## src/rtl/if_id_skid_stage.sv

```systemverilog
// IF/ID pipeline stage: valid/ready handshake over a two-entry (main + skid) buffer, with flush
// and a saturating stall counter. in_ready is registered, so no combinational input-to-output paths.
module if_id_skid_stage #(
  parameter int                DATA_W = 32,
  parameter int                PC_W   = 32,
  parameter logic [DATA_W-1:0] BUBBLE = '0,
  parameter int                CNT_W  = 16
) (
  input  logic              clk,
  input  logic              rst,
  input  logic              flush,
  input  logic              in_valid,
  output logic              in_ready,
  input  logic [DATA_W-1:0] in_inst,
  input  logic [PC_W-1:0]   in_pc,
  output logic              out_valid,
  input  logic              out_ready,
  output logic [DATA_W-1:0] out_inst,
  output logic [PC_W-1:0]   out_pc,
  output logic [CNT_W-1:0]  stall_cnt
);

  typedef enum logic [1:0] {
    EMPTY = 2'd0,
    ONE   = 2'd1,
    FULL  = 2'd2
  } state_e;

  state_e              state_q, state_d;
  logic [DATA_W-1:0]   main_inst_q, main_inst_d;
  logic [PC_W-1:0]     main_pc_q, main_pc_d;
  logic [DATA_W-1:0]   skid_inst_q, skid_inst_d;
  logic [PC_W-1:0]     skid_pc_q, skid_pc_d;
  logic                in_ready_q, in_ready_d;
  logic [CNT_W-1:0]    stall_cnt_q, stall_cnt_d;
  logic                accept;
  logic                pop;

  assign out_valid = (state_q != EMPTY);
  assign accept    = in_valid & in_ready_q;
  assign pop       = out_valid & out_ready;

  always_comb begin
    state_d     = state_q;
    main_inst_d = main_inst_q;
    main_pc_d   = main_pc_q;
    skid_inst_d = skid_inst_q;
    skid_pc_d   = skid_pc_q;
    if (flush) begin
      state_d = EMPTY;
    end else begin
      case (state_q)
        EMPTY: begin
          if (accept) begin
            main_inst_d = in_inst;
            main_pc_d   = in_pc;
            state_d     = ONE;
          end
        end
        ONE: begin
          if (accept && pop) begin
            main_inst_d = in_inst;
            main_pc_d   = in_pc;
          end else if (accept) begin
            skid_inst_d = in_inst;
            skid_pc_d   = in_pc;
            state_d     = FULL;
          end else if (pop) begin
            state_d = EMPTY;
          end
        end
        FULL: begin
          // in_ready is low here, so only a pop can move the state
          if (pop) begin
            main_inst_d = skid_inst_q;
            main_pc_d   = skid_pc_q;
            state_d     = ONE;
          end
        end
        default: state_d = EMPTY;
      endcase
    end
  end

  always_comb begin
    in_ready_d  = (state_d != FULL);
    stall_cnt_d = stall_cnt_q;
    if (out_valid && !out_ready && (stall_cnt_q != {CNT_W{1'b1}})) begin
      stall_cnt_d = stall_cnt_q + CNT_W'(1);
    end
  end

  always_ff @(posedge clk) begin
    if (!rst) begin
      state_q     <= EMPTY;
      main_inst_q <= BUBBLE;
      main_pc_q   <= '0;
      skid_inst_q <= BUBBLE;
      skid_pc_q   <= '0;
      in_ready_q  <= 1'b1;
      stall_cnt_q <= '0;
    end else begin
      state_q     <= state_d;
      main_inst_q <= main_inst_d;
      main_pc_q   <= main_pc_d;
      skid_inst_q <= skid_inst_d;
      skid_pc_q   <= skid_pc_d;
      in_ready_q  <= in_ready_d;
      stall_cnt_q <= stall_cnt_d;
    end
  end

  // Invalid main entry is masked so stale data never reaches decode
  assign out_inst  = out_valid ? main_inst_q : BUBBLE;
  assign out_pc    = out_valid ? main_pc_q : '0;
  assign in_ready  = in_ready_q;
  assign stall_cnt = stall_cnt_q;

endmodule

```

## config.mk

```make
export PLATFORM = asap7
export DESIGN_NAME = if_id_skid_stage
export DESIGN_NICKNAME = d
export VERILOG_FILES = /design/src/rtl/if_id_skid_stage.sv
export SDC_FILE = /design/constraint.sdc
export NUM_CORES = 1
export LEC_CHECK = 0
export BUFFER_PORTS_ARGS = -buffer_cell BUFx2_ASAP7_75t_R
export CORE_ASPECT_RATIO = 0.75
export CORE_MARGIN = 0.75
export CORE_UTILIZATION = 41
export CORNER = WC
export CTS_CLUSTER_DIAMETER = 15
export DETAILED_ROUTE_END_ITERATION = 7
export HOLD_SLACK_MARGIN = 6.0
export PLACE_DENSITY = 0.6
export SLEW_MARGIN = 10
export SYNTH_ARGS = -nofsm -noshare
export SYNTH_HDL_FRONTEND = slang
export SYNTH_SLANG_ARGS = --single-unit
```

## constraint.sdc

```tcl
# times in ps, capacitances in fF
create_clock -name clk -period 720 [get_ports clk]
set_clock_uncertainty 10 [all_clocks]
set_input_delay 144 -clock clk [delete_from_list [all_inputs] [get_ports clk]]
set_output_delay 144 -clock clk [all_outputs]
set_load 10 [all_outputs]
```

# After elaboration in Yosys (flattened, before gate mapping)
# Cells that the tools add are included.
# classes
n_addsub	1
eq_ne	7
n_mux	17
bitwise	4
n_reduce_logical	9
# ops
cell	n
$mux W32	8
$pmux W32 S3	2
$add A16 B1 Y16 const B	1
$ne A16 B16 Y1 const B	1
$mux W2	6
$ne A2 B2 Y1 const B	4
$pmux W2 S3	1
$reduce_and A5 Y1	1
$reduce_and A4 Y1	1
$logic_and A1 B1 Y1	3
$reduce_bool A3 Y1	1
$and A1 B1 Y1	2
$eq A2 B1 Y1 const B	1
$eq A2 B2 Y1 const B	1
$logic_not A2 Y1	1
$not A1 Y1	2
$reduce_bool A2 Y1	1
$logic_not A1 Y1	1
# word_totals
regBits	147
inputBits	69
out_inout_bits	82
elab_cells	45

# Logic depth before layout (Yosys ltp)
# Gate-level depths: netlist (run 1).
# logic_depth
depth_word	8
depth_mapped	8
depth_no_buf	5

# Worst setup path before layout (run 1)
# Ideal clock, no wire load.
# synth_timing
path_type	register to output
from	reg state_q[1]
to	out out_inst[13]
t_arrival_ps	344.6
required_time_ps	566.0
setup_slack_ps	221.4
stages_incl_launch_ff	5
n_path_buf	2
path_cell_list	DFFHQNx1 AND2x2 BUFx2 BUFx2 NOR2x1
# synth_between
elab_chain_len	2
# synth_lines
element	line_no	rtl
from (decl)	29	state_e state_q, state_d;
from (signal assigned)	103	state_q <= state_d;
$reduce_bool A2 Y1	39	assign out_valid = (state_q != EMPTY);
$mux W32	114	assign out_inst = out_valid ? main_inst_q : BUBBLE;
to (decl)	18	output logic [DATA_W-1:0] out_inst,
# No other way between the ends.

# Final worst setup path (run 1)
# layout_timing
from	reg state_q[1]
to	out out_inst[30]
# The elaborated chain is that of the path after synthesis.

==> results of run 1 <==
## final timing paths
check | from | slack (ps) | endpoint
max | state_q[1]$_SDFF_PN0_ | 37 | out_inst[30]
min | flush | 51 | state_q[0]$_SDFF_PN0_
min reg2reg | stall_cnt[15]$_SDFFE_PN0P_ | 80 | stall_cnt[15]$_SDFFE_PN0P_
max reg2reg | state_q[1]$_SDFF_PN0_ | 148 | main_inst_q[1]$_SDFFE_PN0P_
## worst min-delay path, delay by kind of cell
family | cells | cell delay, ps
AND/OR/NAND/NOR | 1 | 22
buffers and inverters | 2 | 38
## cell families (layout without fill, tap and decap cells)
family	after synthesis	after routing	share of synthesized area [%]
simple gates	310	310	25.0
buf+inv	155	220	13.8
compound gates	209	209	21.2
xor+xnor	8	8	1.16
flops	147	147	38.9
## power groups by stage
| stage | logic [uW] | clock network [uW] | registers [uW] |
|---|---|---|---|
| CTS | 46.3 | 231 | 206 |
| global placement | 46.2 | 0 | 212 |
| global route | 49.0 | 238 | 206 |
| detailed placement | 46.1 | 0 | 212 |
| floorplan | 39.9 | 0 | 211 |
| finish | 46.6 | 227 | 206 |
## flip-flops by register name, indices dropped and copies added (netlist names)
| signal | count |
|---|---|
| main_pc_q | 32 |
| stall_cnt | 16 |
| main_inst_q | 32 |
| in_ready | 1 |
| skid_pc_q | 32 |
| skid_inst_q | 32 |
| state_q | 2 |
## layout make-up
cell class | count | share of cell area (%)
clock buffers | 27 | 5.35
clock inverters | 5 | 0.356
inverters | 25 | 0.933
multi-input cells | 527 | 43.9
flip-flops and latches | 147 | 36.1
well taps | 104 | 2.55
repair buffers | 163 | 10.8
## metal layers
| layer | track usage, % | routed length [um] | up-vias |
|---|---|---|---|
| M1 | - | - | 2841 |
| M2 | 19.3 | 908 | 3697 |
| M6 | 0 | 0 | 0 |
| M4 | 3.06 | 166 | 87 |
| M3 | 11.8 | 796 | 336 |
| M5 | 2.19 | 61 | 0 |
| M7 | 0 | 0 | - |
## placed cells by master (no fill, tap or decap), types with 19 or more instances in the layout
cell type  count
DFFHQNx1     147
NAND2x1      130
NOR2x1       130
INVx1         24
OA211x2      129
OA21x2        65
BUFx10        19
BUFx2        153
## metrics by stage
step                instance area [um^2]  power (uW)
floorplan                            110         251
global placement                     111         258
detailed placement                   111         258
CTS                                  118         483
global route                         119         492
finish                               119         479
==> impl_metrics.csv, run 1 <==
group,metric,value,unit
global_route,overflow,0,
critical_path,worst-setup-path-type,"reg2out",
routing,finalWirelength,1930,um
global_route,grt_pass1_vias,6188,
critical_path,max_stage_delay,110,ps
die,die_w,20.4,um
clock_tree,ctsResizeCount,0,
clock_tree,cts_tree,"done",
power,p_clk_share,47.4,%
synth,syn_inst,829,
power,power_density,4040,mW/mm^2
critical_path,cp_max_fo,17,
synth,synth_top_cells_by_count,"DFFHQNx1, NAND2x1, NOR2x1, OA211x2, OA21x2",
clock_tree,clock-sinks,147,
timing,setup_slack,36.5,ps
clock_tree,numCtsBuffers,17,
routing,via_count,6961,
global_route,groute.usage.overall,7.34,%
die,die_area,321,um^2
die,coreArea,265,um^2
clock_tree,cts_setup_buffers,0,
critical_path,crit_top_cell,"BUFx2",
critical_path,path_depth,4,
critical_path,worstPathCellList,"AND2x2 > BUFx2 > NOR2x1 > BUFx2",
synth,synth-seq-area-share,38.9,%
critical_path,path_delay_family,"buffers and inverters",
power,p_sw_share,22.3,%
worst_hold_path,hold_depth,3,
synth,ys_seq_elements,147,
placement,dpl_worst_slack,153,ps
routing,drtIter0Drc,172,
routing,drtAntennaViolNets,0,
timing,rsz0062_at_grt,"no",
die,die_h,15.7,um
critical_path,arrival,529,ps
clock_tree,clkLatencyLatePin,125,ps
clock_tree,cts_hold_buf,0,
routing,drt-wirelength-per-cell,1.94,um
critical_path,start_kind,"register",
clock_tree,cts_buffer_depth,2,
outcome,outcome,"finished clean",
critical_path,r2r_cells,6,
power,ir_worst_vdd,1950,uV
synth,synth_cell_types,27,
worst_hold_path,hold_class,"in2reg",
timing,fmax,1460,MHz
timing,maxSlewHeadroom,34.5,%
timing,drv_slew,0,
timing,period_share,94.9,%
job,drv_cap,0,
power,switching_power,107,uW
synth,synth.most_common_cell,"DFFHQNx1",
power,p_leak,1.66,uW
clock_tree,path_clk_slew,24,ps
power,power_frac_comb,9.7,%
layout,layout-drive-gt1-share,46.6,%
critical_path,critPathBufInv,2,
synth,synthArstFlopShare,0,%
synth,yosysTopAreaCellShare,38.9,%
die,io_pins,151,
layout,final_nets,950,
synth,synth_area_leaders,"DFFHQNx1, OA211x2, NAND2x1",
clock_tree,htreeDepth,4,
placement,hpwl,1230,um
die,num_rows,52,
layout,final_core_util,44.8,%
timing,fin_tns_setup,0,ps
synth,syn-num-nets,898,
placement,gp_congestion,0.523,
synth,synth_top_area_cell,"DFFHQNx1",
timing,final-setup-viol-count,0,
timing,fin_hold_ws,50.8,ps
layout,multi_input_area,52.2,um^2
routing,viasPerCell,6.97,
global_route,grt_pass1_wl,3050,um
synth,ys.flop_type,"DFFHQNx1",
critical_path,endpoint_kind,"primary output",
power,power.internal,371,uW
routing,first_pass_iters,4,
routing,drc_errors,0,
layout,final-seq-area,42.9,um^2
layout,fin_cells,998,
timing,post-route-min-period,683,ps
layout,n_antenna_cell,0,
layout,area_delta_synth_final,7.78,%
layout,n_fill_cell,1290,
power,p_seq_share,42.9,%
clock_tree,cts_root_buffer,"BUFx4",
placement,port_buffers,150,
synth,synth_area,110,um^2
critical_path,crit_path_top_delay_cell,"DFFHQNx1",
synth,ys_warn_count,1,
synth,synth_area_per_cell,0.133,um^2
timing,hold_viol_final,0,
critical_path,worstPathRequired,566,ps
global_route,grt_max_degree,99,
placement,dp.cells,964,
die,start_util,41.5,%
timing,tightest_slew,210,ps
Power figures use the tool's default switching activity.
==> run 2: changes to the inputs <==
Settings changed: MAX_ROUTING_LAYER set to M5.
==> run 2 against run 1 <==
- die area is the same
- clock-buffer cell count down 1
- cell area shrank 0.86%
- register-to-register slack gained 5 ps
- worst setup slack improved by 2.8 ps
- critical path depth unchanged
- routed wire length is 0.31% higher
- fmax increased by 0.41%
- sequential cell count stayed put
- sequential share of layout area is 0.31 points higher
- largest power group unchanged
- highest routed layer unchanged
==> impl_metrics.csv, run 2 (synthesized netlist as in run 1, its figures left out) <==
group,metric,value,unit
outcome,outcome,"finished clean",
job,drv_cap,0,
timing,drv_slew,0,
clock_tree,ctsResizeCount,0,
routing,drt-wirelength-per-cell,1.95,um
power,power_frac_comb,9.9,%
power,p_leak,1.64,uW
die,start_util,41.5,%
critical_path,r2r_cells,6,
routing,drtAntennaViolNets,0,
clock_tree,cts_root_buffer,"BUFx4",
critical_path,arrival,527,ps
routing,finalWirelength,1940,um
clock_tree,htreeDepth,4,
die,die_w,20.4,um
placement,port_buffers,150,
clock_tree,clkLatencyLatePin,124,ps
power,p_sw_share,22.1,%
die,num_rows,52,
clock_tree,numCtsBuffers,17,
timing,rsz0062_at_grt,"no",
clock_tree,cts_setup_buffers,0,
routing,drtIter0Drc,220,
placement,gp_congestion,0.554,
clock_tree,cts_hold_buf,0,
timing,final-setup-viol-count,0,
timing,hold_viol_final,0,
routing,first_pass_iters,3,
power,p_seq_share,44.4,%
global_route,groute.usage.overall,9.61,%
layout,area_delta_synth_final,6.85,%
worst_hold_path,hold_class,"in2reg",
worst_hold_path,holdPathEnd,"state_q[0]$_SDFF_PN0_",
routing,via_count,6956,
critical_path,crit_start,"state_q[1]$_SDFF_PN0_",
die,io_pins,151,
critical_path,crit_path_top_delay_cell,"DFFHQNx1",
critical_path,worstPathCellList,"AND2x2 > BUFx2 > NOR2x1 > BUFx2",
placement,dp.cells,966,
die,die_area,321,um^2
clock_tree,cts_tree,"done",
layout,final_nets,950,
global_route,grt_pass1_vias,6437,
die,coreArea,265,um^2
timing,fin_tns_setup,0,ps
routing,wl_m4,149,um
placement,hpwl,1240,um
layout,layout-drive-gt1-share,46.5,%
layout,n_antenna_cell,0,
timing,tightest_slew,269,ps
power,ir_worst_vdd,1660,uV
critical_path,timing.rr.start,"state_q[1]$_SDFF_PN0_",
worst_hold_path,worstHoldStart,"flush",
critical_path,worst-setup-path-type,"reg2out",
critical_path,worstPathRequired,566,ps
worst_hold_path,hold_depth,3,
clock_tree,path_clk_slew,23,ps
routing,highest_layer,"M5",
global_route,overflow,0,
layout,layout_commonest_cell,"BUFx2",
layout,final_cell_mix,"BUFx2, DFFHQNx1, NOR2x1, NAND2x1, OA211x2",
power,power.internal,359,uW
critical_path,start_kind,"register",
clock_tree,clock-sinks,147,
die,die_h,15.7,um
power,p_clk_share,45.7,%
critical_path,endpoint_kind,"primary output",
critical_path,reg2reg_to,"main_pc_q[5]$_SDFFE_PN0P_",
clock_tree,cts_buffer_depth,2,
timing,period_share,94.5,%
critical_path,max_stage_delay,108,ps
timing,maxSlewHeadroom,15.9,%
critical_path,r2r_slack,153,ps
timing,fmax,1470,MHz
global_route,grt_pass1_wl,3090,um
critical_path,cp_max_fo,17,
global_route,grt_max_degree,99,
power,switching_power,102,uW
timing,post-route-min-period,681,ps
routing,drc_errors,0,
routing,wl_m3,807,um
critical_path,crit_top_cell,"BUFx2",
routing,wl_m2,914,um
layout,fin_cells,995,
routing,viasPerCell,6.99,
power,power_density,3930,mW/mm^2
run 2: changes by cell type in the layout (fill, tap and decap cells not counted), sizes merged:
cell / before / now
INV: 30 / 28
BUF: 190 / 189
run 2: metrics by stage:
stage | util (%) | instance area, um^2 | setup slack [ps] | total power (uW) | hold slack, ps
after floorplan | - | 110 | 221 | 251 | 70.6
after global placement | 42.1 | 112 | 158 | 258 | 77.6
after detailed placement | 42.1 | 112 | 152 | 258 | 77.0
after CTS | 44.4 | 118 | 30.7 | 467 | 47.7
after global routing | 44.4 | 118 | 9.22 | 476 | 46.4
final | 44.4 | 118 | 39.3 | 463 | 53.4
run 2: power by group through the flow:
stage                     Clock (uW)  Combinational, uW  Sequential, uW
after floorplan                    0               39.9             211
after global placement             0               46.2             212
after detailed placement           0               46.2             212
after CTS                        215               46.3             206
after global routing             221               48.4             206
final                            212               46.0             206
run 2: how the worst max path moves through the flow:
stage | slack (ps) | depth (start not counted) | endpoint
2_1_floorplan | 221 | 4 | out_inst[13]
3_3_place_gp | 158 | 7 | skid_inst_q[21]$_SDFFE_PN0P_
3_5_place_dp | 152 | 7 | skid_inst_q[23]$_SDFFE_PN0P_
4_1_cts | 31 | 4 | out_pc[26]
5_1_grt | 9 | 4 | out_pc[22]
6_report | 39 | 4 | out_pc[26]
run 2: layer usage:
layer,vias to the layer above,track usage [%]
M1,2838,-
M2,3728,19.0
M3,311,12.6
M4,79,2.66
M5,0,2.28
M6,0,-
M7,-,-
run 2: layout make-up:
type | instances | area, um^2
multi-input cells | 527 | 52.2
clock buffers | 26 | 5.96
well taps | 104 | 3.03
fillers | 1353 | 148
flip-flops and latches | 147 | 42.9
clock inverters | 3 | 0.219
repair buffers | 163 | 12.4
inverters | 25 | 1.11
run 2: critical path: cells and delay by family (launching register included):
kind	cells	cell delay, ps
buffers and inverters	2	150
AND/OR/NAND/NOR	2	135
flip-flops	1	108
